## src/rtl/multi_debouncer.sv

```systemverilog
// Multi-channel button/switch debouncer: per-channel synchroniser, consecutive-mismatch
// qualification, registered edge pulses and optional long-press / auto-repeat pulses.
module multi_debouncer #(
   parameter int              N_CH        = 4,
   parameter int              DELAY       = 1_000_000,
   parameter int              SYNC_STAGES = 2,
   parameter int              LONG_PRESS  = 50_000_000,
   parameter int              REPEAT      = 0,
   parameter logic [N_CH-1:0] INVERT      = '0
) (
   input  logic            clk,
   input  logic            rst_n,
   input  logic [N_CH-1:0] btn_in,
   output logic [N_CH-1:0] btn_db,
   output logic [N_CH-1:0] rise,
   output logic [N_CH-1:0] fall,
   output logic [N_CH-1:0] long_press,
   output logic            any_active
);

   localparam int              CW       = $clog2(DELAY + 1);
   localparam logic [CW-1:0]   CNT_LAST = CW'(DELAY - 1);

   logic [N_CH-1:0] sync_q [SYNC_STAGES];
   logic [N_CH-1:0] sync;

   // NOTE: the synchroniser chain is reset too, so an inverted channel whose pin idles
   // high reads inactive until its level has been fully re-qualified after reset.
   always_ff @(posedge clk) begin
      if (!rst_n) begin
         for (int s = 0; s < SYNC_STAGES; s++) sync_q[s] <= '0;
      end else begin
         sync_q[0] <= btn_in ^ INVERT;
         for (int s = 1; s < SYNC_STAGES; s++) sync_q[s] <= sync_q[s-1];
      end
   end

   assign sync = sync_q[SYNC_STAGES-1];

   for (genvar i = 0; i < N_CH; i++) begin : g_ch
      logic [CW-1:0] cnt_q, cnt_d;
      logic          db_q, db_d;
      logic          rise_q, fall_q;

      // NOTE: every always_comb output gets a default first so no latch can be inferred.
      always_comb begin
         cnt_d = '0;
         db_d  = db_q;
         if (sync[i] != db_q) begin
            if (cnt_q == CNT_LAST) db_d  = sync[i];
            else                   cnt_d = cnt_q + CW'(1);
         end
      end

      always_ff @(posedge clk) begin
         if (!rst_n) begin
            cnt_q  <= '0;
            db_q   <= 1'b0;
            rise_q <= 1'b0;
            fall_q <= 1'b0;
         end else begin
            cnt_q  <= cnt_d;
            db_q   <= db_d;
            rise_q <= db_d & ~db_q;
            fall_q <= ~db_d & db_q;
         end
      end

      assign btn_db[i] = db_q;
      assign rise[i]   = rise_q;
      assign fall[i]   = fall_q;

      if (LONG_PRESS > 0) begin : g_hold
         localparam int            HW        = $clog2(LONG_PRESS + REPEAT + 1);
         localparam logic [HW-1:0] HOLD_LP   = HW'(LONG_PRESS);
         localparam logic [HW-1:0] HOLD_WRAP = HW'(LONG_PRESS + REPEAT);

         logic [HW-1:0] hold_q, hold_d;
         logic          lp_q, lp_d;

         // Counts only while the level stays high; rise and fall edges both restart it.
         always_comb begin
            hold_d = '0;
            lp_d   = 1'b0;
            if (db_q && db_d) begin
               if (REPEAT == 0 && hold_q == HOLD_LP) begin
                  hold_d = hold_q;
               end else begin
                  hold_d = hold_q + HW'(1);
                  if (hold_d == HOLD_LP) lp_d = 1'b1;
                  if (REPEAT > 0 && hold_d == HOLD_WRAP) begin
                     hold_d = HOLD_LP;
                     lp_d   = 1'b1;
                  end
               end
            end
         end

         always_ff @(posedge clk) begin
            if (!rst_n) begin
               hold_q <= '0;
               lp_q   <= 1'b0;
            end else begin
               hold_q <= hold_d;
               lp_q   <= lp_d;
            end
         end

         assign long_press[i] = lp_q;
      end else begin : g_no_hold
         assign long_press[i] = 1'b0;
      end
   end

   assign any_active = |btn_db;

endmodule

```

## config.mk

```make
export PLATFORM = ihp-sg13g2
export DESIGN_NAME = multi_debouncer
export DESIGN_NICKNAME = d
export VERILOG_FILES = /design/src/rtl/multi_debouncer.sv
export SDC_FILE = /design/constraint.sdc
export NUM_CORES = 1
export LEC_CHECK = 0
export BUFFER_PORTS_ARGS = -buffer_cell sg13g2_buf_4
export CAP_MARGIN = 10
export CORE_MARGIN = 35
export CORE_UTILIZATION = 49
export CTS_BUF_LIST = sg13g2_buf_4 sg13g2_buf_8 sg13g2_buf_16
export DETAILED_ROUTE_END_ITERATION = 10
export PLACE_DENSITY = 0.7
export SYNTH_ARGS = -nofsm -noshare
export SYNTH_HDL_FRONTEND = slang
export SYNTH_SLANG_ARGS = --single-unit
```

## constraint.sdc

```tcl
create_clock -name clk -period 1.45 [get_ports clk]
set_clock_uncertainty 0.05 [all_clocks]
set_input_delay 0 -clock clk [delete_from_list [all_inputs] [get_ports clk]]
set_output_delay 0 -clock clk [all_outputs]
set_load 0.01 [all_outputs]
```

==> results.ini, run 1 <==
[sta]
fanout_violations=0
fin_crit_ns=1.37
worst_pin_slew_ns=0.252
period_share=0.945
setup_violations=0
slew_headroom=0.899
final_max_slew_viol_count=0
fmax_mhz=730
hold_viol_final=0
hold_ws_ns=0.185
rsz0062_at_grt=true

[routing]
wirelength_mm=25.1
dr.first_iter.drc_count=265
drtAntennaViolNets=0
drc_errors=0
num_vias=6963
post_drt_wl_per_cell_um=18.7
drt_first_pass_iters=4
viasPerCell=5.19

[global_route]
grt_max_degree=9
grt_remaining_overflow=0
first_global_vias=7290
use_metal3=0.0750
grt_use_total=0.0479
grtUsagemetal2=0.121
antenna_found_initial=0
grt_pass1_wl_mm=42.1
grt.busiest_layer=Metal2
metal4_usage=0

[finish]
layout.cells.non_filler=1341
diodes=0
finish.utilization=0.601
areaGrowthSynthToFinish_pct=18.8
layout_common_cells=nor2_1, tiehi, dfrbpq_1, xor2_1, nand2_1
finalNetCount=1347
design_area_mm2=0.0221
drive_gt1_frac=0.0768
layout_commonest_cell=nor2_1

[floorplan]
core_mm2=0.0368
n_tap_cell=0
fp.dieArea_mm2=0.0702
fp.dieH_um=265
dieWidth_um=265
num_rows=50
start_util=0.506
ios=23

[critical_path]
crit_family=simple AND/OR/NAND/NOR gates
crit_path_start_kind=flip-flop
crit_required_ns=1.57
critical_path_class=reg -> reg
slowest_delay_ns=0.25
crit_slowest_cell=nor4_2
crit_buf_inv=0
cpMostUsedCell=nand4_1
crit_chain=nand4_1, nor4_2, nand4_1, xnor2_1, or4_1, a21oi_2
cp.arrival_ns=1.49
end_kind=flip-flop
path_max_fanout=4

[synthesis]
synth_area_leaders=dfrbpq_1, nor2_1, xor2_1, xnor2_1, nand2_1
yosysSeqAreaShare=0.547
synth_top_cell_area_share=0.547
syn_area_per_cell_um2=17.5
synth.distinct_cells=31
synth_warnings=1
synth_area_mm2=0.0186
synthFlopType=dfrbpq_1
synth_seq_cells=208
syn-instance-count=1062
yosysTopAreaCell=dfrbpq_1

[clock_network]
cts_max_level=2
cts_num_sinks=208
clk_pin_slew_ns=0.03
numCtsBuffers=31
clock-root-buffer=buf_8
clk_latency_ns=0.30
clk_path_buf_depth=3
cts_tree=built

[outcome]
status=finished clean

[placement]
dpl.cell_count=1289
gp_congestion=0.473
io_buffers=22
place_area_mm2=0.0204
place_hpwl_mm=18.9

[power]
p_leak_nw=1020
cellPowerDensity_mw_per_mm2=565
ir_worst_vdd_mv=15.3

[run]
drv_cap=0

[hold_path]
hold_class=in -> reg

flip-flops by register name, summed over array words and instances, names as in the netlist:
name and cells:
g_ch.cnt_q 80, g_ch.fall_q 4, g_ch.g_hold.hold_q 104, g_ch.g_hold.lp_q 4, sync_q 8, g_ch.rise_q 4, g_ch.db_q 4
layer usage:
layer	routed length [um]	part of all wire
Metal4	287	0.011
Metal2	14600	0.58
Metal3	10200	0.41
Metal5	0	0
cell usage after synthesis (2+ instances only):
master	number
nand3b_1	2
nor4_2	5
inv_1	31
buf_8	2
or2_1	5
and4_1	22
nand3_1	59
dfrbpq_1	208
and2_1	30
nand2_1	86
buf_1	51
nor4_1	23
nor2b_1	7
xnor2_1	81
nand4_1	35
nand2b_1	6
xor2_1	98
a22oi_1	2
a21oi_1	4
buf_2	27
o21ai_1	5
or4_1	4
and3_1	11
nor2_1	211
nor3_1	35
nor3_2	2
mux2_1	6
worst min-delay path, stage by stage:
cell           delay [ns]
dlygate4sd3_1        0.36
buf_4                0.07
and2_1               0.07
metrics by stage:
step | setup slack, ns | setup TNS (ns) | total power [mW]
after global placement | 0.0615 | 0 | 7.95
after floorplan | 0.0684 | 0 | 7.93
after global routing | -0.0494 | -0.0498 | 12.8
final | 0.0800 | 0 | 12.5
after detailed placement | -0.00221 | -0.00221 | 7.95
after CTS | 0.0291 | 0 | 12.6
kinds of logic after synthesis:
group,synth area share
buf+inv,0.0454
other cells,0.000389
simple gates,0.256
mux,0.00584
xor+xnor,0.139
compound gates,0.00623
flops,0.547
timing repair:
item | in CTS | in global routing
setup buffers | 0 | 13
hold endpoints to repair | 7 | 0
endpoints found under the setup margin | 2 | 117
pin swaps | 1 | 21
hold buffers | 6 | 0
resized for setup | 1 | 32
final timing paths:
check | from | to | slack [ns] | depth (start not counted)
max | g_ch[1].g_hold.hold_q[3] | g_ch[1].g_hold.lp_q | 0.08 | 6
min | btn_in[1] | sync_q[0][1] | 0.19 | 3
max reg2reg | g_ch[1].g_hold.hold_q[3] | g_ch[1].g_hold.lp_q | 0.08 | 6
min reg2reg | sync_q[0][1] | sync_q[0][5] | 0.21 | 1
power by group:
| group | internal, mW | switching (mW) | total [mW] |
|---|---|---|---|
| Clock | 3.04 | 1.56 | 4.60 |
| Combinational | 0.0270 | 0.0864 | 0.114 |
| Sequential | 7.79 | 0.00643 | 7.79 |
| Total | 10.9 | 1.65 | 12.5 |
final cells by class:
type	instances	area, um^2
fillers	1900	14700
flip-flops and latches	208	10200
inverters	31	169
repair buffers	120	1220
multi-input cells	741	7650
clock buffers	33	1390
tie cells	208	1510
Note: power is estimated with default switching activity, not from simulation.
==> inputs of run 2 (changes only) <==
BUFFER_PORTS_ARGS = -buffer_cell sg13g2_buf_2   (was -buffer_cell sg13g2_buf_4)
==> run 2 against run 1 <==
  * Die area stayed put
  * Total power is 0.17% higher
  * First-iteration DRC count is 15% lower
  * Clock-buffer cell count stayed put
  * Wire length is 2.7% lower
  * Maximum frequency is 2.0% lower
  * Global-route usage is 0.13 points lower
  * Flip-flop and latch count stayed put
  * Final area is 0.17% higher
  * Setup slack worse by 0.027 ns
  * Cell count is 0.52% higher
  * Via count is 0.76% lower
  * Critical path type unchanged
  * Highest routed layer unchanged
==> results.ini, run 2 (synthesis results as in run 1) <==
[run]
drv_cap=0  ; unchanged

[critical_path]
crit_path_start_kind=flip-flop  ; unchanged
slowest_delay_ns=0.25  ; about the same
reg2reg_slack_ns=0.05  ; was 0.08 ns
critical_path_class=reg -> reg  ; unchanged
cp.arrival_ns=1.52  ; was 1.49 ns
crit_required_ns=1.57  ; about the same
r2r-start=g_ch[1].cnt_q[2]  ; was g_ch[1].g_hold.hold_q[3]
crit_family=simple AND/OR/NAND/NOR gates  ; unchanged
end_kind=flip-flop  ; unchanged
crit_chain=nand4_1, buf_1, buf_2, nor4_2, and4_2, nand3_1, xor2_1, nor2_1  ; was nand4_1, nor4_2, nand4_1, xnor2_1, or4_1, a21oi_2
crit_slowest_cell=and4_2  ; was nor4_2
reg2reg_to=g_ch[1].cnt_q[18]  ; was g_ch[1].g_hold.lp_q
path_max_fanout=4  ; unchanged
worstRegToRegCells=8  ; was 6
crit_buf_inv=2  ; was 0

[clock_network]
cts_num_sinks=208  ; unchanged
cts_tree=built  ; unchanged
numCtsBuffers=31  ; unchanged
clk_latency_ns=0.30  ; about the same
clk_path_buf_depth=3  ; unchanged
cts_max_level=2  ; unchanged
clock-root-buffer=buf_8  ; unchanged
clk_pin_slew_ns=0.03  ; about the same

[finish]
top_register=g_ch.g_hold.hold_q  ; unchanged
areaGrowthSynthToFinish_pct=19.0  ; was 18.8%
seqCellArea_mm2=0.0102  ; about the same
finalNetCount=1354  ; was 1347
layout_commonest_cell=nor2_1  ; unchanged
largest_register_ffs=104  ; unchanged
multiInputGateArea_mm2=0.00769  ; was 0.00765 mm^2
n_fill_cell=1870  ; was 1900
largestRegisters=g_ch.g_hold.hold_q: 104 flops, g_ch.cnt_q: 80 flops, sync_q: 8 flops  ; unchanged
diodes=0  ; unchanged
drive_gt1_frac=0.0853  ; was 0.0768
finish.utilization=0.602  ; was 0.601
layout_common_cells=nor2_1, tiehi, dfrbpq_1, xor2_1, nand2_1  ; unchanged

[global_route]
antenna_found_initial=0  ; unchanged
grt_pass1_wl_mm=41.2  ; was 42.1 mm
grt_use_total=0.0465  ; was 0.0479
first_global_vias=7263  ; was 7290
grt_remaining_overflow=0  ; unchanged
grt_max_degree=9  ; unchanged

[sta]
worst_pin_slew_ns=0.245  ; was 0.252 ns
fmax_mhz=716  ; was 730 MHz
hold_viol_final=0  ; unchanged
setup_violations=0  ; unchanged
hold_ws_ns=0.182  ; was 0.185 ns
fanout_violations=0  ; unchanged
slew_headroom=0.902  ; was 0.899
fin_crit_ns=1.40  ; was 1.37 ns
rsz0062_at_grt=true  ; unchanged
final_max_slew_viol_count=0  ; unchanged
period_share=0.964  ; was 0.945

[routing]
drt_first_pass_iters=4  ; unchanged
wirelength_mm=24.4  ; was 25.1 mm
wl_metal3_mm=9.94  ; was 10.2 mm
viasPerCell=5.13  ; was 5.19
post_drt_wl_per_cell_um=18.1  ; was 18.7 um
drc_errors=0  ; unchanged
drtAntennaViolNets=0  ; unchanged
num_vias=6910  ; was 6963
wl_metal4_um=292  ; was 287 um
dr.first_iter.drc_count=226  ; was 265
drt-metal2-wl_mm=14.1  ; was 14.6 mm

[hold_path]
whs_endpoint=sync_q[0][1]  ; unchanged
min_delay_path_depth=3  ; unchanged
hold_class=in -> reg  ; unchanged
min-delay-start=btn_in[1]  ; unchanged

[power]
cellPowerDensity_mw_per_mm2=565  ; about the same
power_mw=12.5  ; about the same
ir_worst_vdd_mv=21.2  ; was 15.3 mV
p_leak_nw=1020  ; about the same

[floorplan]
core_mm2=0.0368  ; unchanged
fp.dieArea_mm2=0.0702  ; unchanged
n_tap_cell=0  ; unchanged
start_util=0.506  ; unchanged
num_rows=50  ; unchanged
ios=23  ; unchanged
fp.dieH_um=265  ; unchanged
dieWidth_um=265  ; unchanged

[placement]
place_hpwl_mm=18.2  ; was 18.9 mm
gp_congestion=0.473  ; about the same
io_buffers=22  ; unchanged

[outcome]
status=finished clean  ; unchanged

[run 2: cell types whose count changed in the layout (fill, tap and decap cells not counted), moves of 3 or more]
cell,before,now
buf_2,14,36
buf_4,26,4
buf_1,69,72
buf_8,10,13
[run 2: cell type report]
type | instances | share of cell area
Clock buffer | 33 | 0.0626
Tie cell | 208 | 0.0681
Multi-Input combinational cell | 741 | 0.347
Inverter | 31 | 0.00761
Sequential cell | 208 | 0.460
Timing Repair Buffer | 127 | 0.0546
[run 2: metal layers]
layer / part of all wire / track usage
Metal2: 0.58 / 0.120
Metal3: 0.41 / 0.0712
Metal4: 0.012 / 0
Metal5: 0 / 0
[run 2: timing repair]
action,4_1_cts,5_1_grt
setup endpoints to repair,22,141
pin swaps,5,25
setup buffers,3,16
hold buffers,7,0
hold endpoints to repair,5,0
gates resized for setup,3,43
[run 2: power by group]
group / internal, mW / total, mW / switching, mW
clock network: 3.04 / 4.62 / 1.58
registers: 7.79 / 7.79 / 0.00602
logic: 0.0265 / 0.112 / 0.0857
total: 10.9 / 12.5 / 1.67
[run 2: tightest hold or removal path: cells and delay by family]
family	cells	cell delay, ns
buffers and inverters	2	0.43
and+or+nand+nor	1	0.06
[run 2: metrics by stage]
step	setup TNS (ns)	setup slack [ns]	instance area (um^2)	std cells
after global placement	0	0.0188	20300	1290
after global routing	-0.0157	-0.00613	22200	1348
after CTS	-0.00755	-0.00755	21900	1333
after floorplan	0	0.0684	20100	1269
after detailed placement	-0.913	-0.0796	20300	1290
final	0	0.0527	22200	1348
[run 2: worst max-delay path by stage]
stage | startpoint | to | slack [ns] | cells past startpoint
3_5_place_dp | g_ch[1].cnt_q[2] | g_ch[1].g_hold.hold_q[2] | -0.08 | 7
2_1_floorplan | g_ch[1].g_hold.hold_q[1] | g_ch[1].g_hold.hold_q[23] | 0.07 | 8
5_1_grt | g_ch[1].cnt_q[2] | g_ch[1].g_hold.lp_q | -0.006 | 7
6_report | g_ch[1].cnt_q[2] | g_ch[1].cnt_q[18] | 0.05 | 8
3_3_place_gp | g_ch[1].cnt_q[2] | g_ch[1].g_hold.hold_q[16] | 0.02 | 7
4_1_cts | g_ch[1].cnt_q[3] | g_ch[1].cnt_q[18] | -0.008 | 8
==> inputs of run 3 (changes only) <==
PLACE_DENSITY = 0.8   (was 0.7)
==> run 3 against run 2 <==
  * Worst hold slack hardly changed
  * Clock power hardly changed
  * First-iteration DRC count is 15% higher
  * Global-route usage is 0.12 points higher
  * Wire length is 4.3% higher
  * Clock-buffer cell count stayed put
  * Non-clock buffer count is 3 lower
  * Final area is 0.62% lower
  * Largest power group unchanged
==> results.ini, run 3 (synthesis results as in run 1) <==
[outcome]
status=finished clean  ; unchanged

[critical_path]
reg2reg_slack_ns=0.08  ; was 0.05 ns
path_max_fanout=4  ; unchanged
cp.arrival_ns=1.50  ; was 1.52 ns
end_kind=flip-flop  ; unchanged
slowest_delay_ns=0.20  ; was 0.25 ns
critical_path_class=reg -> reg  ; unchanged
crit_chain=nand4_1, buf_2, nor4_2, buf_2, and3_1, nand2_1, xor2_1, nor2_1  ; was nand4_1, buf_1, buf_2, nor4_2, and4_2, nand3_1, xor2_1, nor2_1
reg2reg_to=g_ch[1].cnt_q[12]  ; was g_ch[1].cnt_q[18]
r2r-start=g_ch[1].cnt_q[3]  ; was g_ch[1].cnt_q[2]
crit_required_ns=1.58  ; was 1.57 ns
crit_path_start_kind=flip-flop  ; unchanged
crit_slowest_cell=dfrbpq_1  ; was and4_2
worstRegToRegCells=8  ; unchanged
cpMostUsedCell=buf_2

[routing]
post_drt_wl_per_cell_um=18.9  ; was 18.1 um
drtAntennaViolNets=0  ; unchanged
dr.first_iter.drc_count=259  ; was 226
wirelength_mm=25.4  ; was 24.4 mm
drc_errors=0  ; unchanged
wl_metal4_um=325  ; was 292 um
drt-metal2-wl_mm=15.4  ; was 14.1 mm
drt_first_pass_iters=4  ; unchanged
wl_metal3_mm=9.75  ; was 9.94 mm
num_vias=7059  ; was 6910
viasPerCell=5.25  ; was 5.13

[hold_path]
min-delay-start=btn_in[0]  ; was btn_in[1]
min_delay_path_depth=3  ; unchanged
whs_endpoint=sync_q[0][0]  ; was sync_q[0][1]
hold_class=in -> reg  ; unchanged

[placement]
gp_congestion=0.474  ; was 0.473
dpl.cell_count=1290  ; unchanged
place_hpwl_mm=18.6  ; was 18.2 mm
io_buffers=22  ; unchanged

[floorplan]
core_mm2=0.0368  ; unchanged
dieWidth_um=265  ; unchanged
fp.dieArea_mm2=0.0702  ; unchanged
num_rows=50  ; unchanged
n_tap_cell=0  ; unchanged
ios=23  ; unchanged
start_util=0.506  ; unchanged
fp.dieH_um=265  ; unchanged

[clock_network]
numCtsBuffers=31  ; unchanged
cts_max_level=2  ; unchanged
clock-root-buffer=buf_8  ; unchanged
clk_path_buf_depth=3  ; unchanged
cts_num_sinks=208  ; unchanged
cts_tree=built  ; unchanged
clk_pin_slew_ns=0.03  ; about the same
clk_latency_ns=0.30  ; about the same

[sta]
slew_headroom=0.906  ; was 0.902
setup_violations=0  ; unchanged
rsz0062_at_grt=true  ; unchanged
hold_ws_ns=0.182  ; about the same
period_share=0.947  ; was 0.964
final_max_slew_viol_count=0  ; unchanged
fin_crit_ns=1.37  ; was 1.40 ns
fmax_mhz=728  ; was 716 MHz
hold_viol_final=0  ; unchanged
fanout_violations=0  ; unchanged
worst_pin_slew_ns=0.236  ; was 0.245 ns

[global_route]
grt_use_total=0.0478  ; was 0.0465
grt_pass1_wl_mm=42.3  ; was 41.2 mm
grt_max_degree=9  ; unchanged
antenna_found_initial=0  ; unchanged
first_global_vias=7229  ; was 7263
grt_remaining_overflow=0  ; unchanged

[finish]
largestRegisters=g_ch.g_hold.hold_q: 104 flops, g_ch.cnt_q: 80 flops, sync_q: 8 flops  ; unchanged
finalNetCount=1351  ; was 1354
layout_commonest_cell=nor2_1  ; unchanged
areaGrowthSynthToFinish_pct=18.3  ; was 19.0%
layout_common_cells=nor2_1, tiehi, dfrbpq_1, xor2_1, nand2_1  ; unchanged
diodes=0  ; unchanged
drive_gt1_frac=0.0803  ; was 0.0853
largest_register_ffs=104  ; unchanged
finish.utilization=0.598  ; was 0.602
top_register=g_ch.g_hold.hold_q  ; unchanged
n_fill_cell=1860  ; was 1870
layout.cells.non_filler=1345  ; was 1348

[power]
cellPowerDensity_mw_per_mm2=569  ; was 565 mW/mm^2
p_leak_nw=1030  ; was 1020 nW
ir_worst_vdd_mv=7.88  ; was 21.2 mV
power_mw=12.5  ; about the same

[run]
drv_cap=0  ; unchanged

run 3: cell types whose count changed in the layout (fill, tap and decap cells not counted), sizes merged:
| cell | change |
|---|---|
| buf | -2 |
| dlygate4sd3 | -1 |
run 3: final cells by class:
class | count | area (um^2) | share of cell area
flip-flops and latches | 208 | 10200 | 0.463
repair buffers | 124 | 1120 | 0.0510
multi-input cells | 741 | 7640 | 0.347
inverters | 31 | 169 | 0.00766
clock buffers | 33 | 1390 | 0.0630
tie cells | 208 | 1510 | 0.0685
run 3: report_power, final:
part | total (mW) | switching [mW] | internal (mW)
Clock | 4.62 | 1.58 | 3.04
Combinational | 0.113 | 0.0874 | 0.0258
Sequential | 7.79 | 0.00661 | 7.79
run 3: worst max-delay path, delay by kind of cell (launching register included):
kind          cells  cell delay, ns
simple gates      5            0.63
buf+inv           2            0.26
flops             1            0.20
xor+xnor          1            0.10
run 3: how the worst max path moves through the flow:
stage / from / endpoint / slack, ns / cells past startpoint
finish: g_ch[1].cnt_q[3] / g_ch[1].cnt_q[12] / 0.08 / 8
global route: g_ch[1].g_hold.hold_q[0] / g_ch[1].g_hold.hold_q[17] / -0.06 / 6
CTS: g_ch[1].cnt_q[1] / g_ch[1].cnt_q[12] / 0.03 / 8
detailed placement: g_ch[1].cnt_q[1] / g_ch[1].g_hold.hold_q[16] / 0.01 / 7
global placement: g_ch[1].cnt_q[1] / g_ch[1].g_hold.hold_q[16] / 0.04 / 7
floorplan: g_ch[1].g_hold.hold_q[1] / g_ch[1].g_hold.hold_q[23] / 0.07 / 8
run 3: what timing repair did:
action | in CTS | in global routing
setup buffers | 1 | 15
hold buffers | 6 | 0
pin swaps | 3 | 18
hold endpoints to repair | 7 | 0
resized for setup | 2 | 32
endpoints found under the setup margin | 11 | 115
run 3: stage by stage:
step                      setup WS (ns)  cell area (um^2)  TNS [ns]
after global placement           0.0396             20300         0
final                            0.0764             22000         0
after detailed placement         0.0127             20300         0
after floorplan                  0.0684             20100         0
after global routing            -0.0561             22000    -0.137
after CTS                        0.0252             21800         0
run 3: metal layers:
layer,up-vias,GRT usage,part of all wire
Metal4,0,0,0.013
Metal3,72,0.0679,0.38
Metal2,3003,0.129,0.60
Metal5,-,0,0
Metal1,3984,-,-
